===== config.mk =====
export PLATFORM = ihp-sg13g2
export DESIGN_NAME = ps2_key_event_ctrl
export DESIGN_NICKNAME = d
export VERILOG_FILES = /design/src/rtl/ps2_key_event_ctrl.sv
export SDC_FILE = /design/constraint.sdc
export NUM_CORES = 1
export LEC_CHECK = 0
export ABC_CLOCK_PERIOD_IN_PS = 1300
export BUFFER_PORTS_ARGS = -buffer_cell sg13g2_buf_2
export CAP_MARGIN = 20
export CORE_AREA = 18 18 121 124
export CTS_BUF_LIST = sg13g2_buf_4
export CTS_CLUSTER_DIAMETER = 120
export CTS_CLUSTER_SIZE = 5
export DETAILED_ROUTE_END_ITERATION = 6
export DIE_AREA = 0 0 139 142
export GPL_TIMING_DRIVEN = 1
export PLACE_DENSITY_LB_ADDON = 0.1
export SLEW_MARGIN = 40
export SYNTH_ARGS = -nofsm -noshare
export SYNTH_HDL_FRONTEND = slang
export SYNTH_SLANG_ARGS = --single-unit

===== constraint.sdc =====
create_clock -name clk_Nexys -period 1.3 [get_ports clk_Nexys]
set_input_delay 0.13 -clock clk_Nexys [delete_from_list [all_inputs] [get_ports clk_Nexys]]
set_output_delay 0.13 -clock clk_Nexys [all_outputs]
set_load 0.05 [all_outputs]

===== src/rtl/ps2_key_event_ctrl.sv =====
// ps2_key_event_ctrl: decodes PS/2 scan-code prefixes, filters typematic repeats
// and queues complete key events for the processor to drain.
module ps2_key_event_ctrl #(
    parameter int DEPTH           = 4,
    parameter int AW              = 2,
    parameter bit SUPPRESS_REPEAT = 1'b1
) (
    input  logic          clk_Nexys,
    input  logic          Reset,
    input  logic [7:0]    byte_dato,
    input  logic          scan_done_tick,
    input  logic          rd_tick,
    input  logic          clr_ovf,
    output logic [7:0]    evt_code,
    output logic          evt_ext,
    output logic          evt_break,
    output logic          evt_valid,
    output logic          fifo_full,
    output logic [AW:0]   fifo_count,
    output logic          ovf
);
    // bit 0 marks a pending E0, bit 1 a pending F0, so prefixes simply OR in
    localparam logic [1:0] IDLE     = 2'b00;
    localparam logic [1:0] GOT_E0   = 2'b01;
    localparam logic [1:0] GOT_F0   = 2'b10;
    localparam logic [1:0] GOT_E0F0 = 2'b11;
    localparam logic [AW:0] FULL_CNT = (AW+1)'(DEPTH);

    logic [1:0]    state, state_nxt;
    logic          held;
    logic [8:0]    last_make;
    logic [AW-1:0] wr_ptr, rd_ptr;
    logic [AW:0]   count;
    logic [9:0]    mem [DEPTH];
    logic          is_ctrl, is_e0, is_f0, is_data;
    logic          make, brk, rep, push, pop, do_push, ovf_set;
    logic [8:0]    key;

    assign is_ctrl = byte_dato inside {8'h00, 8'hAA, 8'hE1, 8'hEE, 8'hFA, 8'hFC, 8'hFE, 8'hFF};
    assign is_e0   = byte_dato == 8'hE0;
    assign is_f0   = byte_dato == 8'hF0;
    assign is_data = scan_done_tick & ~is_ctrl & ~is_e0 & ~is_f0;
    assign key     = {state[0], byte_dato};
    assign make    = is_data & ~state[1];
    assign brk     = is_data & state[1];
    assign rep     = SUPPRESS_REPEAT & make & held & (key == last_make);
    assign push    = (make & ~rep) | brk;
    assign pop     = rd_tick & (count != '0);
    assign do_push = push & (~fifo_full | pop);
    assign ovf_set = push & fifo_full & ~pop;

    always_comb
        state_nxt = !scan_done_tick ? state :
                    is_ctrl         ? IDLE :
                    is_e0           ? (state | GOT_E0) :
                    is_f0           ? (state | GOT_F0) : IDLE;

    always_ff @(posedge clk_Nexys or negedge Reset) begin
        if (!Reset) begin
            state     <= IDLE;
            held      <= 1'b0;
            last_make <= 9'h000;
            wr_ptr    <= '0;
            rd_ptr    <= '0;
            count     <= '0;
            ovf       <= 1'b0;
        end else begin
            state <= state_nxt;
            if (make && !rep) begin
                last_make <= key;
                held      <= 1'b1;
            end else if (brk && key == last_make) begin
                held <= 1'b0;
            end
            if (do_push)
                wr_ptr <= wr_ptr + 1'b1;
            if (pop)
                rd_ptr <= rd_ptr + 1'b1;
            count <= count + {{AW{1'b0}}, do_push} - {{AW{1'b0}}, pop};
            ovf   <= ovf_set ? 1'b1 : clr_ovf ? 1'b0 : ovf;
        end
    end

    // storage needs no reset: the head is masked whenever the queue is empty
    always_ff @(posedge clk_Nexys)
        if (do_push)
            mem[wr_ptr] <= {brk, key};

    assign evt_valid  = count != '0;
    assign fifo_full  = count == FULL_CNT;
    assign fifo_count = count;
    assign {evt_break, evt_ext, evt_code} = evt_valid ? mem[rd_ptr] : 10'h000;
endmodule


==> results.ini, run 1 <==
[final_layout]
regArea_um2=2950
synthToLayoutAreaGrowth_pct=21.5
fin_util_pct=64.0
fillCellCount=529
nNetsFinal=372
stdcell_area_um2=6710
diodes=0
multi_input_area_um2=2280
layout-drive-gt1-share_pct=22.8

[timing]
setup_tns_ns=0
rsz0062_at_grt=true
period_needed_ns=1.27
hold_violations=0
setup_viol=0
worst_clock_skew_ns=0.00740
tightest_slew_ns=0.251
maxSlewViolCount=0
drv_fanout=1
max_freq_ghz=0.788
worst_hold_slack_ns=0.0344
max_slew_margin_pct=90.0
fin_crit_sh_pct=97.6

[detailed_routing]
wl_metal4_um=55
wl_per_cell_um=23.6
route.vias.total=2001
drt_iter0_drc=77
wl_um=8780
drc=0
drtAntennaViolNets=0
wl_metal3_um=3750
metal2Wirelength_um=4980
routed.top_layer=Metal4
via_per_inst=5.38
firstDrtPassIters=4

[clock_tree]
clk_pin_slew_ns=0.04
cts_sinks=60
clkLatencyLatePin_ns=0.29
cts_buffer_depth=2
cts.htree.levels=4
cts_tree=built
clockRootBuffer=buf_4
cts-buffers-inserted=17

[setup_path]
end_kind=register
critical_path.max_fanout=8
r2r_end=mem[0][4]
r2r_setup_slack_ns=0.03
r2r-start=last_make[1]
cp.required_ns=1.47
endpoint=mem[0][4]
reg2reg_depth=10
worst-setup-path-type=register to register
arrival_ns=1.44
worstSetupStartpointType=register
startpoint=last_make[1]

[floorplanning]
initial_core_util_pct=52.6
dieArea_um2=19700
core_area_um2=10500
ioPinCount=29
rows=27
fp.dieH_um=142
dieWidth_um=139
tapCellCount=0

[global_route]
grt_max_degree=17
grt_pass1_wl_um=14200
grt_pass1_vias=2190
gr-usage-all-layers_pct=6.75
grt-ovfl-total=0
antenna_found_initial=0

[yosys]
yosys_warnings=1
synth_top_area_cell=dfrbpq_1
ys_top_cells_by_area=dfrbpq_1, mux2_1, mux4_1
syn-instance-count=241
synth.avg_cell_area_um2=22.9
yosysMostFrequentCell=dfrbpq_1
synth_top_area_share_pct=53.3
ys_seq_area_share_pct=53.3
ys_ff_latch=60
synth_commonest_cells=dfrbpq_1, mux2_1, nor2b_1
synth_flop_cell=dfrbpq_1
ys_types=34
syn_area_um2=5520

[placement]
placed_cell_area_um2=6320
dp_hpwl_um=6620
gp_congestion=0.460
io_buffer_count=28

[worst_hold_path]
hold_class=primary input to register

[flow_run]
maxCapViolCount=0

[outcome]
failed_checks=max-fanout violations
outcome=finished, violations left

[pwr]
leakagePower_uw=0.275
power_density_nw_per_um2=1130
ir_worst_vdd_uv=11900

-- timing repair --
| item | in CTS | in global routing |
|---|---|---|
| gates resized for setup | 1 | 8 |
| pin swaps | 1 | 1 |
| hold buffers | 0 | 0 |
| setup buffers | 1 | 4 |
| setup endpoints to repair | 49 | 58 |
-- per-stage QoR --
stage	setup slack, ns	power (uW)	std cells
2_1_floorplan	-0.0401	5950	280
3_3_place_gp	-0.215	6590	336
3_5_place_dp	-0.234	6630	336
4_1_cts	0.0112	7630	369
5_1_grt	-0.0679	7990	372
6_report	0.0313	7610	372
-- critical path, stage by stage (launching register included) --
cell and delay [ns]:
dfrbpq_1 0.19, xnor2_1 0.10, nand4_1 0.05, buf_2 0.09
nor4_2 0.04, inv_2 0.04, nand3b_1 0.11, buf_8 0.11
nor3_2 0.12, buf_8 0.13, mux2_1 0.16
-- kinds of logic (layout without fill, tap and decap cells) --
| group | count (synthesis) | after routing | share of synthesized area [%] |
|---|---|---|---|
| and+or+nand+nor | 62 | 62 | 11.4 |
| DFF | 60 | 60 | 53.3 |
| AOI/OAI and AO/OA | 15 | 15 | 2.66 |
| buffers and inverters | 30 | 122 | 5.79 |
| xor gates and xnor gates | 13 | 13 | 3.42 |
| muxes | 60 | 60 | 23.3 |
| other | 1 | 40 | 0.131 |
-- power by group --
part | internal [uW] | switching (uW)
combinational | 1490 | 1260
sequential | 3530 | 324
clock | 509 | 490
-- worst min path at each step --
stage	startpoint	endpoint	slack (ns)	cells after the start
2_1_floorplan	Reset	fifo_count[2]	0.23	0
3_3_place_gp	ovf	ovf	0.28	2
3_5_place_dp	ovf	ovf	0.28	2
4_1_cts	clr_ovf	ovf	0.02	3
5_1_grt	clr_ovf	ovf	0.005	3
6_report	clr_ovf	ovf	0.03	3
-- layout by cell type (no fill, tap or decap), types with 3 or more instances in the layout --
cell type	netlist	routed
buf_2	3	39
mux4_1	10	10
dfrbpq_2	0	4
buf_8	3	9
a21oi_1	3	3
nor2b_2	0	8
nor3_2	4	4
buf_1	4	30
nand4_1	3	3
and2_1	5	5
xnor2_1	13	13
o21ai_1	9	9
tiehi	1	40
nor4_1	3	3
nor2b_1	14	6
inv_1	10	25
mux2_1	50	50
nand3_1	5	5
dfrbpq_1	60	56
nor2_1	6	6
nand2b_1	5	5
nand2_1	5	5
buf_4	9	18
-- cell type report --
class	instances	share of cell area (%)
flip-flops and latches	60	43.9
clock inverters	15	1.22
multi-input cells	150	34.0
tie cells	40	4.33
repair buffers	79	11.9
clock buffers	17	3.68
inverters	11	0.920
-- sequential cells by signal, summed over array words and instances (netlist names) --
register	cells
mem	40
last_make	9
fifo_count	3
rd_ptr	2
state	2
wr_ptr	2
held	1
ovf	1
-- routing by layer --
metal / track usage [%] / vias up
Metal1: - / 1103
Metal2: 17.6 / 883
Metal3: 10.4 / 15
Metal4: 0 / 0
Metal5: 0 / -
No activity file was read; power rests on OpenSTA's default activity.
==> run 2: changes to the inputs <==
PLACE_DENSITY = 0.73   (was unset)
PLACE_DENSITY_LB_ADDON = unset   (was 0.1)
SLEW_MARGIN = 20   (was 40)
==> results.ini, run 2 (synthesized netlist as in run 1, its figures left out) <==
[outcome]
outcome=finished, violations left
failed_checks=max-fanout violations

[clock_tree]
cts_sinks=60  ; unchanged
cts-buffers-inserted=17  ; unchanged
cts_buffer_depth=2  ; unchanged
cts.htree.levels=4  ; unchanged
clkLatencyLatePin_ns=0.28  ; about the same
clk_pin_slew_ns=0.04  ; about the same
cts_tree=built
clockRootBuffer=buf_4

[final_layout]
synthToLayoutAreaGrowth_pct=22.5
layout_commonest_cell=dfrbpq_1
diodes=0  ; unchanged
layout-drive-gt1-share_pct=22.0  ; -0.89 points
layout_common_cells=dfrbpq_1, mux2_1, tiehi
fillCellCount=515  ; -2.6%
nNetsFinal=378  ; +1.6%
regMostFlops=mem
largest_reg_flops=40  ; unchanged

[timing]
maxSlewViolCount=0  ; unchanged
max_slew_margin_pct=92.6  ; +2.6 points
setup_viol=0  ; unchanged
drv_fanout=1  ; unchanged
max_freq_ghz=0.774  ; -1.8%
hold_violations=0  ; unchanged
worst_clock_skew_ns=0.00658  ; -0.000819 ns
rsz0062_at_grt=true
fin_crit_sh_pct=99.4  ; +1.8 points
worst_hold_slack_ns=0.0623  ; +0.0279 ns
period_needed_ns=1.29  ; +0.0237 ns
tightest_slew_ns=0.186  ; -0.0648 ns

[pwr]
ir_worst_vdd_uv=9780  ; -18%
leakagePower_uw=0.276  ; +0.40%
power_density_nw_per_um2=1130  ; -0.21%
total_power_uw=7650  ; +0.57%

[setup_path]
worstSetupStartpointType=register
arrival_ns=1.45  ; about the same
end_kind=register
cp.required_ns=1.46  ; about the same
worst-setup-path-type=register to register
critical_path.max_fanout=5  ; -3

[floorplanning]
dieArea_um2=19700  ; unchanged
tapCellCount=0  ; unchanged
rows=27  ; unchanged
fp.dieH_um=142  ; unchanged
ioPinCount=29  ; unchanged
core_area_um2=10500  ; unchanged
dieWidth_um=139  ; unchanged
initial_core_util_pct=52.6  ; unchanged

[global_route]
grt-ovfl-total=0  ; unchanged
grt_pass1_wl_um=14600  ; +2.9%
grt_max_degree=17  ; unchanged
grt_pass1_vias=2286  ; +4.4%
antenna_found_initial=0  ; unchanged
gr-usage-all-layers_pct=6.92  ; +0.17 points

[placement]
gp_congestion=0.470  ; +2.1%
io_buffer_count=28  ; unchanged
dp_hpwl_um=6780  ; +2.4%

[flow_run]
maxCapViolCount=0  ; unchanged

[detailed_routing]
drc=0  ; unchanged
via_per_inst=5.48  ; +1.9%
firstDrtPassIters=4  ; unchanged
drt_iter0_drc=137  ; +78%
drtAntennaViolNets=0  ; unchanged
route.vias.total=2072  ; +3.5%
wl_um=9150  ; +4.1%
wl_per_cell_um=24.2  ; +2.5%

[worst_hold_path]
hold_class=primary input to register

run 2: cell types whose count changed in the layout (fill, tap and decap cells not counted), sizes merged:
cell	change
dlygate4sd3	+1
buf	+5
run 2: cell type report:
type | instances | area [um^2] | area share [%]
flip-flops and latches | 60 | 2950 | 43.6
multi-input cells | 150 | 2290 | 33.9
repair buffers | 85 | 844 | 12.5
tie cells | 40 | 290 | 4.29
clock buffers | 17 | 247 | 3.65
clock inverters | 15 | 81.6 | 1.21
inverters | 11 | 61.7 | 0.913
run 2: path summary, 6_finish.rpt:
kind	start	to	slack, ns	cells after the start
worst min register to register	ovf	ovf	0.29	2
worst max register to register	last_make[6]	mem[3][9]	0.008	10
worst min-delay path	scan_done_tick	state[1]	0.06	3
max in group asynchronous	Reset	last_make[6]	0.98	2
worst max-delay path	last_make[6]	mem[3][9]	0.008	10
min in group asynchronous	Reset	held	0.07	1
run 2: timing repair:
item | CTS | global route
gates resized for setup | 2 | 3
endpoints found under the setup margin | 20 | 63
hold buffers | 0 | 1
setup buffers | 2 | 2
hold endpoints to repair | 0 | 1
pin swaps | 0 | 3
run 2: metrics by stage:
stage / setup TNS (ns) / cells / cell area (um^2) / setup WS, ns / utilization, %
after floorplan: -0.571 / 280 / 5880 / -0.0401 / -
after global placement: -7.04 / 343 / 6380 / -0.154 / 60.9
after detailed placement: -8.29 / 343 / 6380 / -0.169 / 60.9
after CTS: -0.0105 / 376 / 6730 / -0.00461 / 64.2
after global routing: -4.16 / 378 / 6760 / -0.113 / 64.5
final: 0 / 378 / 6760 / 0.00759 / 64.5
run 2: power breakdown:
part | total [uW] | internal, uW | switching (uW)
combinational | 2790 | 1480 | 1310
clock | 994 | 509 | 484
sequential | 3860 | 3530 | 333
total | 7650 | 5530 | 2120
run 2: worst max-delay path, cell delays in order (launching register included):
cell and delay (ns):
dfrbpq_1 0.19, xnor2_1 0.09, nand4_1 0.12, buf_2 0.11, nor4_2 0.14, inv_2 0.06
nand3b_1 0.05, buf_2 0.12, nor3_2 0.06, buf_2 0.10, mux2_1 0.13
run 2: per-layer routing:
metal | up-vias | routed length (um) | global-route usage [%]
Metal1 | 1122 | - | -
Metal2 | 916 | 5270 | 18.6
Metal3 | 34 | 3720 | 10.2
Metal4 | 0 | 156 | 0
Metal5 | - | 0 | 0
==> run 3: changes to the inputs <==
GPL_TIMING_DRIVEN = 0   (was 1)
==> results.ini, run 3 (synthesized netlist as in run 1, its figures left out) <==
[pwr]
total_power_uw=7980  ; +4.3%
leakagePower_uw=0.270  ; -2.2%
power_density_nw_per_um2=1130  ; -0.45%
ir_worst_vdd_uv=8740  ; -11%

[final_layout]
diodes=0  ; unchanged
fin_util_pct=67.5  ; +3.1 points
regArea_um2=2950  ; +0.12%
nNetsFinal=369  ; -2.4%
layout-drive-gt1-share_pct=27.6  ; +5.7 points
layout_common_cells=dfrbpq_1, mux2_1, tiehi
multi_input_area_um2=2300  ; +0.40%
layout_commonest_cell=dfrbpq_1
largest_reg_flops=40  ; unchanged
synthToLayoutAreaGrowth_pct=28.3
regMostFlops=mem
fillCellCount=480  ; -6.8%

[outcome]
outcome=finished, violations left
failed_checks=max-fanout violations, negative setup slack

[timing]
fin_crit_sh_pct=105  ; +5.3 points
drv_fanout=1  ; unchanged
worst_clock_skew_ns=0.00678  ; +0.000201 ns
max_slew_margin_pct=90.4  ; -2.2 points
max_freq_ghz=0.734  ; -5.1%
worst_hold_slack_ns=0.0376  ; -0.0247 ns
tightest_slew_ns=0.241  ; +0.0553 ns
rsz0062_at_grt=true
hold_violations=0  ; unchanged
maxSlewViolCount=0  ; unchanged
worst_slack_ns=-0.0616  ; -0.0692 ns
period_needed_ns=1.36  ; +0.0692 ns
setup_viol=32  ; +32

[setup_path]
worst-setup-path-type=register to register
cp.required_ns=1.46  ; about the same
worst-path-buf-inv=5  ; +1
timing.critical_path.max_delay_family=buffers and inverters
path_cells=xnor2_1 -> nand4_1 -> buf_2 -> nor4_2 -> inv_2 -> nand3b_1 -> buf_4 -> nor3_2 -> buf_8 -> buf_16 -> mux2_1
cp_slowest_cell=dfrbpq_1
worstSetupStartpointType=register
arrival_ns=1.53  ; +0.08 ns
cp_slowest_stage_delay_ns=0.20  ; about the same
critical_path.max_fanout=8  ; +3
end_kind=register

[detailed_routing]
wl_um=9560  ; +4.6%
wl_metal4_um=139  ; -11%
drtAntennaViolNets=0  ; unchanged
wl_per_cell_um=25.9  ; +7.1%
wl_metal3_um=4120  ; +11%
metal2Wirelength_um=5310  ; +0.80%
via_per_inst=5.43  ; -0.97%
firstDrtPassIters=4  ; unchanged
route.vias.total=2003  ; -3.3%
drt_iter0_drc=158  ; +15%
drc=0  ; unchanged

[floorplanning]
dieArea_um2=19700  ; unchanged
fp.dieH_um=142  ; unchanged
core_area_um2=10500  ; unchanged
dieWidth_um=139  ; unchanged
ioPinCount=29  ; unchanged
rows=27  ; unchanged
tapCellCount=0  ; unchanged
initial_core_util_pct=52.6  ; unchanged

[clock_tree]
cts_sinks=60  ; unchanged
cts_tree=built
cts_buffer_depth=2  ; unchanged
cts.htree.levels=4  ; unchanged
clk_pin_slew_ns=0.04  ; about the same
clockRootBuffer=buf_4
cts-buffers-inserted=17  ; unchanged
clkLatencyLatePin_ns=0.28  ; about the same
ctsHoldBuffers=0  ; unchanged

[global_route]
antenna_found_initial=0  ; unchanged
busiest_layer=Metal2
grt_pass1_wl_um=15200  ; +4.2%
grt-ovfl-total=0  ; unchanged
grtUsagemetal2_pct=18.7  ; +0.073 points
gr-usage-all-layers_pct=7.25  ; +0.34 points
grt_pass1_vias=2228  ; -2.5%
use_metal4_pct=0  ; unchanged
grt_max_degree=17  ; unchanged
grt_use_metal3_pct=11.3  ; +1.1 points

[placement]
dp_hpwl_um=6680  ; -1.4%
gp_congestion=0.471  ; +0.21%
io_buffer_count=22  ; -21%

[worst_hold_path]
hold_class=primary input to register

[flow_run]
maxCapViolCount=0  ; unchanged

run 3: cell types whose count changed in the layout (fill, tap and decap cells not counted), sizes merged:
cell,previous run,this run
dlygate4sd3,1,0
buf,101,93
run 3: path summary, 6_finish.rpt:
check                      cells after the start    startpoint  slack, ns   endpoint
max                                           11  last_make[5]      -0.06  mem[1][4]
min                                            2  byte_dato[0]       0.04  mem[3][0]
max reg2reg                                   11  last_make[5]      -0.06  mem[1][4]
min reg2reg                                    2           ovf       0.29        ovf
max in group asynchronous                      3         Reset       0.76        ovf
min in group asynchronous                      2         Reset       0.22   state[0]
run 3: per-layer routing:
metal / part of all wire, % / up-vias
Metal3: 43 / 26
Metal1: - / 1111
Metal4: 1.5 / 0
Metal2: 55 / 866
Metal5: 0 / -
run 3: final cells by class:
class                      count  area share [%]
sequential                    60            41.7
multi-input combinational    150            32.5
timing repair buffer          61            12.4
tie                           40            4.10
buffer                        15            3.89
clock buffer                  17            3.48
clock inverter                15            1.15
inverter                      11           0.871
run 3: repair_timing:
item	4_1_cts	5_1_grt
resized for setup	61	11
setup buffers	20	7
pin swaps	10	5
setup endpoints to repair	61	62
run 3: stage by stage:
step	setup TNS (ns)	instance area, um^2	instances	setup slack, ns
finish	-0.882	7080	369	-0.0616
detailed placement	-30.80	6230	322	-0.668
global placement	-10.55	6080	302	-0.235
global route	-6.46	7080	369	-0.170
floorplan	-0.571	5880	280	-0.0401
CTS	-0.968	7000	366	-0.0532
run 3: where the power goes:
group	internal, uW	switching [uW]
registers	3530	310
clock network	510	491
logic	1770	1360
